Note: the PDK is modified. The flow below ran on ASAP7 with modified .lib files, in which the cells' delays, pin capacitances and power were randomly rescaled. The results are therefore not those of the original ASAP7. The other PDK files (.lef, .gds, wire RC) are unchanged.

## config.mk

```make
export PLATFORM = asap7
export DESIGN_NAME = muldiv_unit_flat
export DESIGN_NICKNAME = d
export VERILOG_FILES = /design/src/rtl/muldiv_unit_if.sv /design/src/rtl/muldiv_unit.sv /design/src/flat_wrapper.sv
export SDC_FILE = /design/constraint.sdc
export NUM_CORES = 1
export LEC_CHECK = 0
export BUFFER_PORTS_ARGS = -buffer_cell BUFx4_ASAP7_75t_R
export CAP_MARGIN = 5
export CORE_AREA = 1 1 23.9 24.1
export CORNER = WC
export CTS_BUF_LIST = BUFx8_ASAP7_75t_R
export CTS_CLUSTER_SIZE = 10
export DETAILED_ROUTE_END_ITERATION = 16
export DIE_AREA = 0 0 24.9 25.1
export PLACE_DENSITY = 0.84
export SYNTH_ARGS = -nofsm -noshare
export SYNTH_HDL_FRONTEND = slang
export SYNTH_SLANG_ARGS = --single-unit
export WC_NLDM_LIB_FILES = /design/modified/asap7sc7p5t_AO_RVT_SS_nldm_211120.lib /design/modified/asap7sc7p5t_INVBUF_RVT_SS_nldm_220122.lib /design/modified/asap7sc7p5t_OA_RVT_SS_nldm_211120.lib /design/modified/asap7sc7p5t_SIMPLE_RVT_SS_nldm_211120.lib /design/modified/asap7sc7p5t_SEQ_RVT_SS_nldm_220123.lib
```

## constraint.sdc

```tcl
# times in ps, capacitances in fF
create_clock -name clk -period 979 [get_ports clk]
set_clock_uncertainty 20 [all_clocks]
set_input_delay 195.8 -clock clk [delete_from_list [all_inputs] [get_ports clk]]
set_output_delay 195.8 -clock clk [all_outputs]
set_load 3 [all_outputs]
```

## src/rtl/muldiv_unit_if.sv

```systemverilog
// rtl/muldiv_unit_if.sv - E-stage handshake and operand/result bundle for the RV32M multiply/divide unit
interface muldiv_unit_if #(
    parameter int DATA_WIDTH = 32
);
    logic                  clrE;
    logic                  StartE;
    logic [2:0]            Funct3E;
    logic [DATA_WIDTH-1:0] SrcAE;
    logic [DATA_WIDTH-1:0] SrcBE;
    logic                  busyE;
    logic                  doneE;
    logic [DATA_WIDTH-1:0] ResultE;

    // Pipeline side: issues the instruction and consumes the result.
    modport master (
        output clrE, StartE, Funct3E, SrcAE, SrcBE,
        input  busyE, doneE, ResultE
    );

    // Execution unit side.
    modport slave (
        input  clrE, StartE, Funct3E, SrcAE, SrcBE,
        output busyE, doneE, ResultE
    );
endinterface

```

## src/rtl/muldiv_unit.sv

```systemverilog
// rtl/muldiv_unit.sv - iterative RV32M multiply/divide unit (optional MULDIV_FAST_MUL_EN single-cycle multiply)
module muldiv_unit #(
    parameter int DATA_WIDTH = 32
) (
    input  logic         clk,
    input  logic         rst,
    muldiv_unit_if.slave bus
);
    localparam int W  = DATA_WIDTH;
    localparam int CW = $clog2(W) + 1;

    typedef enum logic [1:0] {IDLE, MUL, DIV, DONE} state_t;

    state_t          state;
    logic [2:0]      f3;
    logic [CW-1:0]   cnt;
    logic [2*W-1:0]  acc;       // MUL: {partial high, multiplier}; DIV: {remainder, quotient}
    logic [W-1:0]    opb;       // MUL: multiplicand; DIV: divisor
    logic            neg_q;     // negate product / quotient at the end
    logic            neg_r;     // negate remainder at the end (dividend sign)
    logic [W-1:0]    result_q;
    logic            done_q;

    logic            start;
    logic            a_sgn, b_sgn, a_neg, b_neg;
    logic [W-1:0]    abs_a, abs_b;
    logic            div0, ovf;
    logic [W-1:0]    sp_res;
    logic [W:0]      mul_sum;
    logic [2*W-1:0]  mul_next, mul_fin;
    logic [W-1:0]    mul_res;
    logic [W:0]      div_shift, div_trial;
    logic [2*W-1:0]  div_next;
    logic [W-1:0]    quot, rem, div_res;
`ifdef MULDIV_FAST_MUL_EN
    logic [2*W-1:0]  fast_prod;
    logic [W-1:0]    fast_res;
`endif

    // Operand preparation, special-case detection and one iteration step of each algorithm.
    always_comb begin
        start  = (state == IDLE) && bus.StartE && !bus.clrE;
        a_sgn  = (bus.Funct3E == 3'b001) || (bus.Funct3E == 3'b010) ||
                 (bus.Funct3E == 3'b100) || (bus.Funct3E == 3'b110);
        b_sgn  = (bus.Funct3E == 3'b001) || (bus.Funct3E == 3'b100) || (bus.Funct3E == 3'b110);
        a_neg  = a_sgn && bus.SrcAE[W-1];
        b_neg  = b_sgn && bus.SrcBE[W-1];
        abs_a  = a_neg ? -bus.SrcAE : bus.SrcAE;
        abs_b  = b_neg ? -bus.SrcBE : bus.SrcBE;

        // Divide by zero and signed overflow bypass the iteration entirely.
        div0   = (bus.SrcBE == '0);
        ovf    = !bus.Funct3E[0] && (bus.SrcAE == {1'b1, {(W-1){1'b0}}}) && (bus.SrcBE == '1);
        if (div0)
            sp_res = bus.Funct3E[1] ? bus.SrcAE : '1;
        else
            sp_res = bus.Funct3E[1] ? '0 : bus.SrcAE;

        // Shift-add: conditionally add multiplicand to the high half, then shift right.
        mul_sum  = {1'b0, acc[2*W-1:W]} + (acc[0] ? {1'b0, opb} : {(W+1){1'b0}});
        mul_next = {mul_sum, acc[W-1:1]};
        mul_fin  = neg_q ? -mul_next : mul_next;
        mul_res  = (f3 == 3'b000) ? mul_fin[W-1:0] : mul_fin[2*W-1:W];

        // Restoring divide: shift in next dividend bit, keep the trial difference if non-negative.
        div_shift = acc[2*W-1:W-1];
        div_trial = div_shift - {1'b0, opb};
        if (div_trial[W])
            div_next = {div_shift[W-1:0], acc[W-2:0], 1'b0};
        else
            div_next = {div_trial[W-1:0], acc[W-2:0], 1'b1};
        quot    = div_next[W-1:0];
        rem     = div_next[2*W-1:W];
        div_res = f3[1] ? (neg_r ? -rem : rem) : (neg_q ? -quot : quot);

`ifdef MULDIV_FAST_MUL_EN
        // Sign-extend to full product width; the low 2W bits of the product are exact.
        fast_prod = {{W{a_neg}}, bus.SrcAE} * {{W{b_neg}}, bus.SrcBE};
        fast_res  = (bus.Funct3E == 3'b000) ? fast_prod[W-1:0] : fast_prod[2*W-1:W];
`endif
    end

    // Stall request; dropped immediately by a flush or reset so the hazard unit releases.
    assign bus.busyE   = !rst && !bus.clrE && (start || (state == MUL) || (state == DIV));
    assign bus.doneE   = done_q;
    assign bus.ResultE = result_q;

    // Control FSM with operand latching, iteration and registered result/done.
    always_ff @(posedge clk or posedge rst) begin
        if (rst) begin
            state    <= IDLE;
            f3       <= '0;
            cnt      <= '0;
            acc      <= '0;
            opb      <= '0;
            neg_q    <= 1'b0;
            neg_r    <= 1'b0;
            result_q <= '0;
            done_q   <= 1'b0;
        end else if (bus.clrE) begin
            state  <= IDLE;
            done_q <= 1'b0;
        end else begin
            case (state)
                IDLE: begin
                    done_q <= 1'b0;
                    if (bus.StartE) begin
                        f3    <= bus.Funct3E;
                        neg_q <= a_neg ^ b_neg;
                        neg_r <= a_neg;
                        cnt   <= CW'(W);
                        if (bus.Funct3E[2]) begin
                            if (div0 || ovf) begin
                                result_q <= sp_res;
                                done_q   <= 1'b1;
                                state    <= DONE;
                            end else begin
                                acc   <= {{W{1'b0}}, abs_a};
                                opb   <= abs_b;
                                state <= DIV;
                            end
                        end else begin
`ifdef MULDIV_FAST_MUL_EN
                            result_q <= fast_res;
                            done_q   <= 1'b1;
                            state    <= DONE;
`else
                            acc   <= {{W{1'b0}}, abs_b};
                            opb   <= abs_a;
                            state <= MUL;
`endif
                        end
                    end
                end
                MUL: begin
                    acc <= mul_next;
                    cnt <= cnt - 1'b1;
                    if (cnt == CW'(1)) begin
                        result_q <= mul_res;
                        done_q   <= 1'b1;
                        state    <= DONE;
                    end
                end
                DIV: begin
                    acc <= div_next;
                    cnt <= cnt - 1'b1;
                    if (cnt == CW'(1)) begin
                        result_q <= div_res;
                        done_q   <= 1'b1;
                        state    <= DONE;
                    end
                end
                default: begin
                    done_q <= 1'b0;
                    state  <= IDLE;
                end
            endcase
        end
    end
endmodule
```

## src/flat_wrapper.sv

```systemverilog
// flat-port wrapper written by rule: the top's interface ports become plain ports
module muldiv_unit_flat 
#(
    parameter int DATA_WIDTH = 32
)
  (clk, rst, bus_clrE, bus_StartE, bus_Funct3E, bus_SrcAE, bus_SrcBE, bus_busyE, bus_doneE, bus_ResultE);
  muldiv_unit_if #(.DATA_WIDTH(DATA_WIDTH)) bus_i ();
  input  logic clk;
  input  logic rst;
  input wire logic [$bits(bus_i.clrE)-1:0] bus_clrE;
  input wire logic [$bits(bus_i.StartE)-1:0] bus_StartE;
  input wire logic [$bits(bus_i.Funct3E)-1:0] bus_Funct3E;
  input wire logic [$bits(bus_i.SrcAE)-1:0] bus_SrcAE;
  input wire logic [$bits(bus_i.SrcBE)-1:0] bus_SrcBE;
  output wire logic [$bits(bus_i.busyE)-1:0] bus_busyE;
  output wire logic [$bits(bus_i.doneE)-1:0] bus_doneE;
  output wire logic [$bits(bus_i.ResultE)-1:0] bus_ResultE;
  assign bus_i.clrE = bus_clrE;
  assign bus_i.StartE = bus_StartE;
  assign bus_i.Funct3E = bus_Funct3E;
  assign bus_i.SrcAE = bus_SrcAE;
  assign bus_i.SrcBE = bus_SrcBE;
  assign bus_busyE = bus_i.busyE;
  assign bus_doneE = bus_i.doneE;
  assign bus_ResultE = bus_i.ResultE;
  muldiv_unit #(.DATA_WIDTH(DATA_WIDTH)) u_core (.clk(clk), .rst(rst), .bus(bus_i));
endmodule
```

## asap7_excerpts/config.mk

```make
# From asap7/config.mk (excerpt)
# A value set with ?= is a default, which the design's own settings replace.
export DONT_USE_CELLS          = *x1p*_ASAP7* *xp*_ASAP7*
export DONT_USE_CELLS          += SDF* ICG*
export IO_PLACER_H             ?= M4
export IO_PLACER_V             ?= M5
export MIN_ROUTING_LAYER       ?= M2
export MIN_CLK_ROUTING_LAYER   ?= M4
export MAX_ROUTING_LAYER       ?= M7
```

## asap7_excerpts/tech.lef

```lef
# From asap7/lef/asap7_tech_1x_201209.lef (excerpt)
LAYER M1
  TYPE ROUTING ;
  DIRECTION VERTICAL ;
  PITCH 0.036 ;
  WIDTH 0.018 ;
END M1
LAYER M2
  TYPE ROUTING ;
  DIRECTION HORIZONTAL ;
  WIDTH 0.018 ;
  PITCH 0.045 0.036 ;
END M2
LAYER M3
  TYPE ROUTING ;
  DIRECTION VERTICAL ;
  PITCH 0.036 ;
  WIDTH 0.018 ;
END M3
LAYER M4
  TYPE ROUTING ;
  DIRECTION HORIZONTAL ;
  PITCH 0.048 ;
  WIDTH 0.024 ;
END M4
LAYER M5
  TYPE ROUTING ;
  DIRECTION VERTICAL ;
  PITCH 0.048 ;
  WIDTH 0.024 ;
END M5
LAYER M6
  TYPE ROUTING ;
  DIRECTION HORIZONTAL ;
  PITCH 0.064 ;
  WIDTH 0.032 ;
END M6
LAYER M7
  TYPE ROUTING ;
  DIRECTION VERTICAL ;
  PITCH 0.064 ;
  WIDTH 0.032 ;
  TYPE ROUTING ;
  DIRECTION VERTICAL ;
END M7
# From asap7/lef/asap7sc7p5t_28_R_1x_220121a.lef (excerpt)
SITE asap7sc7p5t
  CLASS CORE ;
  SIZE 0.054 BY 0.270 ;
END asap7sc7p5t
```

## asap7_excerpts/setRC.tcl

```tcl
# From asap7/setRC.tcl (excerpt)
# Resistance in kohm and capacitance in fF, per um of wire. Final timing uses extracted values instead.
set_layer_rc -layer M2 -resistance 4.62311E-02 -capacitance 1.84542E-01
set_layer_rc -layer M3 -resistance 3.63251E-02 -capacitance 1.53955E-01
set_layer_rc -layer M4 -resistance 2.03083E-02 -capacitance 1.89434E-01
set_layer_rc -layer M5 -resistance 1.93005E-02 -capacitance 1.71593E-01
set_layer_rc -layer M6 -resistance 1.18619E-02 -capacitance 1.76146E-01
set_layer_rc -layer M7 -resistance 1.25311E-02 -capacitance 1.47030E-01
set_wire_rc -signal -resistance 3.23151E-02 -capacitance 1.73323E-01
set_wire_rc -clock -resistance 5.13971E-02 -capacitance 1.44549E-01
```

## asap7_excerpts/modified/cells.lib

```liberty
/* modified .lib (not the original values) */
/* An excerpt, not the whole library; the values are the modified ones that the flow read. Cells:
   for some kinds of gate, the type with the most total area after synthesis. It also covers part of
   the worst setup path after layout. Some of that path's arcs have their delay table, with only the
   index points near the path's slews and loads. Where several tables fit an arc's edges, the
   slowest sets its delay; tables that set no delay on this path are left out. The other tables are
   samples, cut to their first index points. All files have the units and conditions of the first.
   Other cells, attributes and tables are omitted. */
/* /design/modified/asap7sc7p5t_AO_RVT_SS_nldm_211120.lib (modified) */
library (asap7sc7p5t_AO_RVT_SS_nldm_211120) {
  delay_model : table_lookup;
  capacitive_load_unit (1,ff);
  leakage_power_unit : "1pW";
  time_unit : "1ps";
  voltage_unit : "1V";
  nom_voltage : 0.63;
  lu_table_template (delay_template_7x7_x1) {
    variable_1 : input_net_transition;
    variable_2 : total_output_net_capacitance;
  }
  power_lut_template (power_template_7x7_x1) {
    variable_1 : input_transition_time;
    variable_2 : total_output_net_capacitance;
  }
  cell (AO21x1_ASAP7_75t_R) {
    area : 0.08748;
    leakage_power () {
      value : 1244.54;
    }
    pin (Y) {
      direction : output;
      function : "(A1 * A2) + (B)";
      max_capacitance : 46.08;
      internal_power () {
        related_pin : "B";
        when : "(!A1 * !A2)";
        rise_power (power_template_7x7_x1) {
          index_1 ("5, 10, 20");
          index_2 ("0.72, 1.44");
          values ( \
            "0.0536688, 0.0554294", \
            "0.0521142, 0.0539429", \
            "0.0492559, 0.0508739" \
          );
        }
      }
    }
    pin (A1) {
      direction : input;
      capacitance : 0.452765;
    }
    pin (A2) {
      direction : input;
      capacitance : 0.464862;
    }
    pin (B) {
      direction : input;
      capacitance : 0.465644;
    }
  }
  cell (AO21x2_ASAP7_75t_R) {
    area : 0.10206;
    pin (Y) {
      direction : output;
      function : "(A1 * A2) + (B)";
      max_capacitance : 92.16;
      timing () {
        related_pin : "A1";
        timing_sense : positive_unate;
        timing_type : combinational;
        cell_fall (delay_template_7x7_x1) {
          index_1 ("10, 20, 40");
          index_2 ("5.76, 11.52, 23.04");
          values ( \
            "44.99, 57.9988, 82.4878", \
            "47.3351, 60.384, 84.8651", \
            "52.7187, 65.993, 90.3069" \
          );
        }
      }
    }
    pin (A1) {
      direction : input;
      capacitance : 0.453159;
    }
    pin (A2) {
      direction : input;
      capacitance : 0.466124;
    }
    pin (B) {
      direction : input;
      capacitance : 0.466653;
    }
  }
}
/* /design/modified/asap7sc7p5t_INVBUF_RVT_SS_nldm_220122.lib (modified) */
library (asap7sc7p5t_INVBUF_RVT_SS_nldm_211120) {
  lu_table_template (delay_template_7x7_x1) {
    variable_1 : input_net_transition;
    variable_2 : total_output_net_capacitance;
  }
  cell (BUFx2_ASAP7_75t_R) {
    area : 0.0729;
    leakage_power () {
      value : 2225.36;
    }
    pin (Y) {
      direction : output;
      function : "A";
      max_capacitance : 92.16;
    }
    pin (A) {
      direction : input;
      capacitance : 0.481175;
    }
  }
  cell (BUFx3_ASAP7_75t_R) {
    area : 0.08748;
    pin (Y) {
      direction : output;
      function : "A";
      max_capacitance : 92.16;
      timing () {
        related_pin : "A";
        timing_sense : positive_unate;
        timing_type : combinational;
        cell_rise (delay_template_7x7_x1) {
          index_1 ("40, 80, 160");
          index_2 ("11.52, 23.04");
          values ( \
            "50.6676, 72.7794", \
            "59.6836, 81.7165", \
            "72.1802, 94.332" \
          );
        }
      }
    }
    pin (A) {
      direction : input;
      capacitance : 0.558322;
    }
  }
  cell (INVx1_ASAP7_75t_R) {
    area : 0.04374;
    leakage_power () {
      value : 912.234;
    }
    pin (Y) {
      direction : output;
      function : "!A";
      max_capacitance : 46.08;
      timing () {
        related_pin : "A";
        timing_sense : negative_unate;
        timing_type : combinational;
        cell_fall (delay_template_7x7_x1) {
          index_1 ("20, 40, 80");
          index_2 ("1.44, 2.88");
          values ( \
            "15.3642, 21.5902", \
            "20.9448, 28.4125", \
            "28.7069, 39.1847" \
          );
        }
      }
    }
    pin (A) {
      direction : input;
      capacitance : 0.434075;
    }
  }
}
/* /design/modified/asap7sc7p5t_OA_RVT_SS_nldm_211120.lib (modified) */
library (asap7sc7p5t_OA_RVT_SS_nldm_211120) {
  lu_table_template (delay_template_7x7_x1) {
    variable_1 : input_net_transition;
    variable_2 : total_output_net_capacitance;
  }
  cell (OA211x2_ASAP7_75t_R) {
    area : 0.11664;
    pin (Y) {
      direction : output;
      function : "(A1 * B * C) + (A2 * B * C)";
      max_capacitance : 92.16;
      timing () {
        related_pin : "A2";
        timing_sense : positive_unate;
        timing_type : combinational;
        cell_rise (delay_template_7x7_x1) {
          index_1 ("5, 10");
          index_2 ("1.44, 2.88");
          values ( \
            "33.1831, 38.9456", \
            "34.3884, 40.1542" \
          );
        }
      }
    }
    pin (A1) {
      direction : input;
      capacitance : 0.420842;
    }
    pin (A2) {
      direction : input;
      capacitance : 0.447705;
    }
    pin (B) {
      direction : input;
      capacitance : 0.339396;
    }
    pin (C) {
      direction : input;
      capacitance : 0.348895;
    }
  }
  cell (OA21x2_ASAP7_75t_R) {
    area : 0.10206;
    leakage_power () {
      value : 3319.25;
    }
    pin (Y) {
      direction : output;
      function : "(A1 * B) + (A2 * B)";
      max_capacitance : 92.16;
    }
    pin (A1) {
      direction : input;
      capacitance : 0.477095;
    }
    pin (A2) {
      direction : input;
      capacitance : 0.504919;
    }
    pin (B) {
      direction : input;
      capacitance : 0.494395;
    }
  }
}
/* /design/modified/asap7sc7p5t_SIMPLE_RVT_SS_nldm_211120.lib (modified) */
library (asap7sc7p5t_SIMPLE_RVT_SS_nldm_211120) {
  lu_table_template (delay_template_7x7_x1) {
    variable_1 : input_net_transition;
    variable_2 : total_output_net_capacitance;
  }
  power_lut_template (power_template_7x7_x1) {
    variable_1 : input_transition_time;
    variable_2 : total_output_net_capacitance;
  }
  cell (AND2x2_ASAP7_75t_R) {
    area : 0.08748;
    leakage_power () {
      value : 1648.68;
    }
    pin (Y) {
      direction : output;
      function : "(A * B)";
      max_capacitance : 92.16;
      timing () {
        related_pin : "B";
        timing_sense : positive_unate;
        timing_type : combinational;
        cell_fall (delay_template_7x7_x1) {
          index_1 ("40, 80");
          index_2 ("1.44, 2.88");
          values ( \
            "20.0458, 22.307", \
            "25.5051, 27.974" \
          );
        }
      }
    }
    pin (A) {
      direction : input;
      capacitance : 0.487771;
    }
    pin (B) {
      direction : input;
      capacitance : 0.534523;
    }
  }
  cell (MAJx2_ASAP7_75t_R) {
    area : 0.13122;
    leakage_power () {
      value : 2717.56;
    }
    pin (Y) {
      direction : output;
      function : "(A * B) + (A * C) + (B * C)";
      max_capacitance : 92.16;
      timing () {
        related_pin : "C";
        timing_sense : positive_unate;
        timing_type : combinational;
        when : "(A * !B)";
        cell_rise (delay_template_7x7_x1) {
          index_1 ("20, 40, 80");
          index_2 ("1.44, 2.88");
          values ( \
            "20.1921, 23.363", \
            "23.0647, 26.2179", \
            "27.7152, 30.9606" \
          );
        }
      }
    }
    pin (A) {
      direction : input;
      capacitance : 0.578115;
    }
    pin (B) {
      direction : input;
      capacitance : 1.08808;
    }
    pin (C) {
      direction : input;
      capacitance : 0.917926;
    }
  }
  cell (NAND2x1_ASAP7_75t_R) {
    area : 0.08748;
    leakage_power () {
      value : 887.313;
    }
    pin (Y) {
      direction : output;
      function : "(!A) + (!B)";
      max_capacitance : 46.08;
      timing () {
        related_pin : "A";
        timing_sense : negative_unate;
        timing_type : combinational;
        cell_rise (delay_template_7x7_x1) {
          index_1 ("5, 10");
          index_2 ("0.72, 1.44, 2.88");
          values ( \
            "12.8318, 16.9005, 24.8667", \
            "14.2412, 18.345, 26.3441" \
          );
        }
      }
    }
    pin (A) {
      direction : input;
      capacitance : 0.739919;
    }
    pin (B) {
      direction : input;
      capacitance : 0.739555;
    }
  }
  cell (NOR2x1_ASAP7_75t_R) {
    area : 0.08748;
    leakage_power () {
      value : 933.246;
    }
    pin (Y) {
      direction : output;
      function : "(!A * !B)";
      max_capacitance : 46.08;
      timing () {
        related_pin : "A";
        timing_sense : negative_unate;
        timing_type : combinational;
        cell_rise (delay_template_7x7_x1) {
          index_1 ("5, 10");
          index_2 ("0.72, 1.44");
          values ( \
            "9.2035, 12.2726", \
            "10.2807, 13.3725" \
          );
        }
      }
    }
    pin (A) {
      direction : input;
      capacitance : 0.799174;
    }
    pin (B) {
      direction : input;
      capacitance : 0.812306;
    }
  }
  cell (OR3x1_ASAP7_75t_R) {
    area : 0.08748;
    leakage_power () {
      value : 1634.37;
    }
    pin (Y) {
      direction : output;
      function : "(A) + (B) + (C)";
      max_capacitance : 46.08;
      timing () {
        related_pin : "B";
        timing_sense : positive_unate;
        timing_type : combinational;
        cell_rise (delay_template_7x7_x1) {
          index_1 ("80, 160, 320");
          index_2 ("5.76, 11.52");
          values ( \
            "36.0754, 54.5475", \
            "41.4901, 60.008", \
            "48.7183, 67.1495" \
          );
        }
      }
    }
    pin (A) {
      direction : input;
      capacitance : 0.422868;
    }
    pin (B) {
      direction : input;
      capacitance : 0.393395;
    }
    pin (C) {
      direction : input;
      capacitance : 0.393796;
    }
  }
  cell (TIEHIx1_ASAP7_75t_R) {
    area : 0.04374;
    leakage_power () {
      value : 1.19623;
    }
    pin (H) {
      direction : output;
      function : "1";
    }
  }
  cell (XNOR2x2_ASAP7_75t_R) {
    area : 0.16038;
    leakage_power () {
      value : 3739.15;
    }
    pin (Y) {
      direction : output;
      function : "(A * B) + (!A * !B)";
      max_capacitance : 92.16;
      internal_power () {
        related_pin : "B";
        when : "!A";
        rise_power (power_template_7x7_x1) {
          index_1 ("5, 10, 20");
          index_2 ("1.44, 2.88");
          values ( \
            "0.265679, 0.26947", \
            "0.263248, 0.266959", \
            "0.26085, 0.264582" \
          );
        }
      }
    }
    pin (A) {
      direction : input;
      capacitance : 0.857081;
    }
    pin (B) {
      direction : input;
      capacitance : 0.815851;
    }
  }
  cell (XOR2x2_ASAP7_75t_R) {
    area : 0.16038;
    pin (Y) {
      direction : output;
      function : "(A * !B) + (!A * B)";
      max_capacitance : 92.16;
      timing () {
        related_pin : "B";
        timing_sense : positive_unate;
        timing_type : combinational;
        when : "!A";
        cell_rise (delay_template_7x7_x1) {
          index_1 ("10, 20, 40");
          index_2 ("1.44, 2.88, 5.76");
          values ( \
            "22.5097, 26.4234, 33.144", \
            "24.1625, 28.0625, 34.7889", \
            "27.3163, 31.2092, 37.9241" \
          );
        }
      }
    }
    pin (A) {
      direction : input;
      capacitance : 0.804892;
    }
    pin (B) {
      direction : input;
      capacitance : 0.856098;
    }
  }
}
/* /design/modified/asap7sc7p5t_SEQ_RVT_SS_nldm_220123.lib (modified) */
library (asap7sc7p5t_SEQ_RVT_SS_nldm_220123) {
  lu_table_template (delay_template_7x7) {
    variable_1 : input_net_transition;
    variable_2 : total_output_net_capacitance;
  }
  power_lut_template (passive_power_template_7x1) {
    variable_1 : input_transition_time;
  }
  cell (DFFASRHQNx1_ASAP7_75t_R) {
    area : 0.37908;
    leakage_power () {
      value : 3403.73;
    }
    pin (QN) {
      direction : output;
      function : "IQN";
      max_capacitance : 46.08;
      timing () {
        related_pin : "CLK";
        timing_sense : non_unate;
        timing_type : rising_edge;
        cell_rise (delay_template_7x7) {
          index_1 ("20, 40");
          index_2 ("5.76, 11.52, 23.04");
          values ( \
            "83.6957, 109.686, 159.434", \
            "88.3368, 114.369, 164.174" \
          );
        }
      }
    }
    pin (CLK) {
      direction : input;
      capacitance : 0.355865;
      internal_power () {
        when : "(!D * !RESETN * !SETN * !QN)";
        rise_power (passive_power_template_7x1) {
          index_1 ("5, 10, 20");
          values ( \
            "0.208023, 0.206482, 0.204042" \
          );
        }
      }
    }
    pin (D) {
      direction : input;
      capacitance : 0.432805;
    }
    pin (RESETN) {
      direction : input;
      capacitance : 0.5773;
    }
    pin (SETN) {
      direction : input;
      capacitance : 0.841656;
    }
    ff (IQN,IQNN) {
      clear : "!SETN";
      clocked_on : "CLK";
      next_state : "!D";
      preset : "!RESETN";
    }
  }
}
```

Results with the modified .lib:
# Cells and area after synthesis, for the excerpt's cell types
[synth_cells_by_type]
columns = ["cell", "n", "total_area_um2"]
rows = [
  ["DFFASRHQNx1", 142, 53.829],
  ["XNOR2x2", 225, 36.086],
  ["AO21x1", 226, 19.770],
  ["OA21x2", 181, 18.473],
  ["BUFx2", 228, 16.621],
  ["NAND2x1", 183, 16.009],
  ["OA211x2", 135, 15.746],
  ["OR3x1", 163, 14.259],
  ["AND2x2", 152, 13.297],
  ["XOR2x2", 67, 10.745],
  ["INVx1", 186, 8.136],
  ["NOR2x1", 89, 7.786],
  ["MAJx2", 53, 6.955],
  ["BUFx3", 12, 1.050],
  ["AO21x2", 2, 0.204],
  ["TIEHIx1", 1, 0.044],
  ["types not in the excerpt (33)", 759, 91.358],
  ["total", 2804, 330.368],
]

# Slew, load and delay along the final worst setup path
# With extracted wires. A load is pins plus wire; the timer also models wire resistance, so a delay can differ from the table's value at that load.
[layout_launch]
path_type = "register to register"
launch_clk_at_ps = 85.0
[layout_arcs]
columns = ["cell", "arc", "edges", "input_wire_delay_ps", "in_slew_ps", "output_load_fF", "cell_delay_ps"]
rows = [
  ["DFFASRHQNx1", "CLK to QN", "rise to rise", 0.0, 22.1, 6.80, 88.3],
  ["INVx1", "A to Y", "rise to fall", 1.7, 79.4, 2.63, 37.1],
  ["AND2x2", "B to Y", "fall to fall", 0.3, 40.6, 1.56, 20.3],
  ["FAx1", "CI to CON", "fall to rise", 0.0, 9.2, 2.17, 25.8],
  ["MAJx2", "C to Y", "rise to rise", 0.2, 53.1, 1.74, 25.2],
  ["OA21x2", "A2 to Y", "rise to rise", 0.2, 12.6, 3.34, 34.7],
  ["OAI21x1", "A2 to Y", "rise to fall", 1.0, 29.5, 3.20, 25.1],
  ["AO21x2", "A1 to Y", "fall to fall", 0.6, 35.1, 6.12, 51.5],
  ["AOI21x1", "A2 to Y", "fall to rise", 1.8, 37.5, 11.26, 75.9],
  ["OR3x1", "B to Y", "rise to rise", 3.3, 151.8, 10.69, 55.6],
  ["BUFx3", "A to Y", "rise to rise", 2.6, 83.6, 11.84, 58.0],
  ["AND5x1", "E to Y", "rise to rise", 6.8, 63.5, 0.52, 32.8],
  ["AO21x1", "B to Y", "rise to rise", 0.0, 11.6, 9.73, 67.0],
  ["AND4x1", "B to Y", "rise to rise", 4.4, 131.6, 7.82, 56.3],
  ["AO31x2", "A2 to Y", "rise to rise", 2.3, 63.6, 0.92, 35.5],
  ["XOR2x2", "B to Y", "rise to rise", 0.1, 21.0, 0.63, 22.1],
  ["OA211x2", "A2 to Y", "rise to rise", 0.1, 9.3, 1.03, 32.6],
  ["OA31x2", "A3 to Y", "rise to rise", 0.1, 22.2, 0.65, 33.9],
]
[layout_capture]
arrival_ps = 888.0
required_time_ps = 1021.3
slack_ps = 133.3

Results with the modified .lib:
==> run metrics <==
Rel. slew slack 14.9%; critical path peak fanout 18; vias in the first global route 24490; IO Count 105; fmax 1180 MHz; critical path arrival 888 ps; register area share after synthesis 16.3%; Total Power 2.14 mW; switch share 49.8%; Core Area 524 um2; pwr dens 6270 nW/um2; residual DRC count 0; first-pass GRT wire length 14200 um; Antenna diodes 0; Seq cells post-synth 142; count of cell types in the netlist 49; Final Hold Viols 0; commonest non-fill, non-tap cell in the layout AO21x1; TritonCTS clock tree done; Tot GR Track Use 18.3%; CP startpoint kind register; WL/cell 3.23 um; Non-Filler Instances 3035; Placed Area 336 um2; Clk pwr share 5.0%; leak pwr 3580 nW; grt total ovfl 0; most frequent cells in the layout AO21x1, XNOR2x2, INVx1, NAND2x1, OA21x2; Synth Flop Type DFFASRHQNx1; Psw 1.07 mW; post-cts resize count 0; synthesized area per cell 0.118 um2; Die Height 25.1 um; total CTS buffers 17; DR pass1 iterations 6; pin count of the biggest net entering global routing 84; async set or reset register ratio after synthesis 100%; Placed Instances 3003; Fill cells 2613; vias per cell 9.54; Pint 1.07 mW; clock latency on the worst-skew pair 87 ps; final net count 2925; initial core utilization 63.0%; Syn Inst Count 2804; fin. max-slew vios 0; Hold Crit Class register to register; crit end category register; Tcrit/Tclk final 86.4%; synth warn 1; Reg power frac 15.8%; final instance area 341 um2; Row Count 85; Layout Area Growth over Synthesis 3.19%; Die Wd 24.9 um; full die area 625 um2; Max IR drop VDD 2.51 mV; root buf cell BUFx8; Setup Fix Bufs, Post-CTS 0; Syn Std Cell Area 330 um2; register clock-pin slew on the reported worst setup and hold paths 22 ps; CTS max path bufs 2; Worst Tran Pin Value 272 ps; status finished clean; Hold EP u_core.bus.ResultE[0]; reg2reg end u_core.bus.ResultE[23]; worst reg2reg setup slack 133 ps; Crit Path Class register to register; setup tns final 0 ps; IO Port Bufs 104; Hold Crit Start u_core.bus.ResultE[0]; ANT nets after route 0; crit path time final 846 ps; vias 28952; Logic pwr share 79.2%; cell depth of the worst flop-to-flop path 17; H-tree levels 4; gp weighted congestion 0.659; Final HPWL DP 7670 um; drt total wl 9820 um; hold buffers post-CTS 0; # clock sinks 142; unrepaired setup endpoints after global routing no; layout cell share with drive strength beyond 1 39.3%; final setup fails 0; max_cap viols 0; CP required 1021 ps; Worst Hold Depth 1; DRT iter0 DRCs 921; Layout Utilization 65.0%; Reg2Reg Launch Point u_core.opb[0]
## routing by layer
metal | vias to the layer above | track usage, % | routed length, um
M7 | - | 0 | 0
M6 | 0 | 0 | 4
M5 | 6 | 5.18 | 441
M4 | 345 | 6.82 | 1870
M3 | 3362 | 37.4 | 4800
M2 | 15188 | 39.9 | 2700
M1 | 10051 | - | -
## power by group through the flow
| stage | registers [mW] | logic, mW | clock network, mW |
|---|---|---|---|
| 2_1_floorplan | 0.249 | 1.49 | 0 |
| 3_3_place_gp | 0.332 | 1.63 | 0 |
| 3_5_place_dp | 0.335 | 1.65 | 0 |
| 4_1_cts | 0.332 | 1.66 | 0.106 |
| 5_1_grt | 0.342 | 1.73 | 0.111 |
| 6_report | 0.338 | 1.69 | 0.107 |
## cell usage after synthesis (3+ instances only)
master | instances | area, um2
BUFx2 | 228 | 16.6
AO21x1 | 226 | 19.8
XNOR2x2 | 225 | 36.1
INVx1 | 186 | 8.14
NAND2x1 | 183 | 16.0
OA21x2 | 181 | 18.5
OR3x1 | 163 | 14.3
AND2x2 | 152 | 13.3
DFFASRHQNx1 | 142 | 53.8
OA211x2 | 135 | 15.7
AND3x1 | 108 | 9.45
AND4x1 | 106 | 10.8
AOI21x1 | 89 | 10.4
NOR2x1 | 89 | 7.79
OR2x2 | 74 | 6.47
XOR2x2 | 67 | 10.7
AO221x1 | 59 | 8.60
MAJx2 | 53 | 6.95
OR4x1 | 51 | 5.21
OAI21x1 | 43 | 5.02
OR5x1 | 30 | 3.50
AND5x1 | 23 | 2.68
NAND3x1 | 19 | 3.05
NOR3x1 | 18 | 2.89
AO32x1 | 17 | 1.98
OA22x2 | 14 | 2.04
AO22x1 | 12 | 1.57
BUFx3 | 12 | 1.05
AO31x2 | 11 | 2.57
AOI211x1 | 11 | 1.92
OA31x2 | 10 | 2.19
OA33x2 | 10 | 1.46
AO211x2 | 9 | 2.10
AOI221x1 | 8 | 1.63
AOI22x1 | 7 | 1.02
OAI22x1 | 6 | 0.875
BUFx6f | 5 | 0.729
OA222x2 | 4 | 0.700
INVx2 | 3 | 0.175
XNOR2x1 | 3 | 0.525
## per-stage QoR
stage               hold slack [ps]  worst slack, ps
floorplan                      32.3             25.5
global placement               34.8              100
detailed placement             35.2             91.3
CTS                            35.2              170
global route                   38.2              130
finish                         35.1              133
## cell type report
class,count,area (um2),area share (%)
repair buffers,136,13.6,4.00
tie cells,142,6.21,1.82
multi-input cells,2224,249,73.1
clock inverters,14,1.57,0.462
clock buffers,18,3.15,0.924
flip-flops and latches,142,53.8,15.8
well taps,170,4.96,1.45
inverters,189,8.37,2.45
## critical path, cell delays in order, from the launching register on
cell	delay, ps
DFFASRHQNx1	88
INVx1	37
AND2x2	20
FAx1	26
MAJx2	25
OA21x2	35
OAI21x1	25
AO21x2	51
AOI21x1	76
OR3x1	56
BUFx3	58
AND5x1	33
AO21x1	67
AND4x1	56
AO31x2	35
XOR2x2	22
OA211x2	33
OA31x2	34
## cells by family (layout without fill, tap and decap cells)
family | Yosys count | after routing | share of synthesized area [%]
and+or+nand+nor | 1018 | 1018 | 29.0
DFF | 142 | 142 | 16.3
adders and majority gates | 55 | 55 | 2.23
other | 1 | 142 | 0.0132
xor gates and xnor gates | 295 | 295 | 14.3
AOI/OAI and AO/OA | 856 | 856 | 29.8
buffers and inverters | 437 | 357 | 8.28
## state kept, by name (all words and copies together), names as in the netlist
signal              flops
u_core.acc             64
u_core.bus.ResultE     32
u_core.bus.doneE        1
u_core.cnt              6
u_core.f3               3
u_core.neg_q            1
u_core.neg_r            1
u_core.opb             32
u_core.state            2
## worst max-delay path by stage
stage / startpoint / to / slack [ps] / depth (start not counted)
2_1_floorplan: rst / bus_busyE / 26 / 2
3_3_place_gp: bus_SrcAE[0] / u_core.acc[0] / 100 / 14
3_5_place_dp: bus_SrcAE[0] / u_core.acc[0] / 91 / 14
4_1_cts: u_core.acc[37] / u_core.bus.ResultE[23] / 170 / 15
5_1_grt: u_core.acc[37] / u_core.bus.ResultE[7] / 130 / 15
6_report: u_core.opb[0] / u_core.bus.ResultE[23] / 133 / 17
Power figures use the tool's default switching activity.
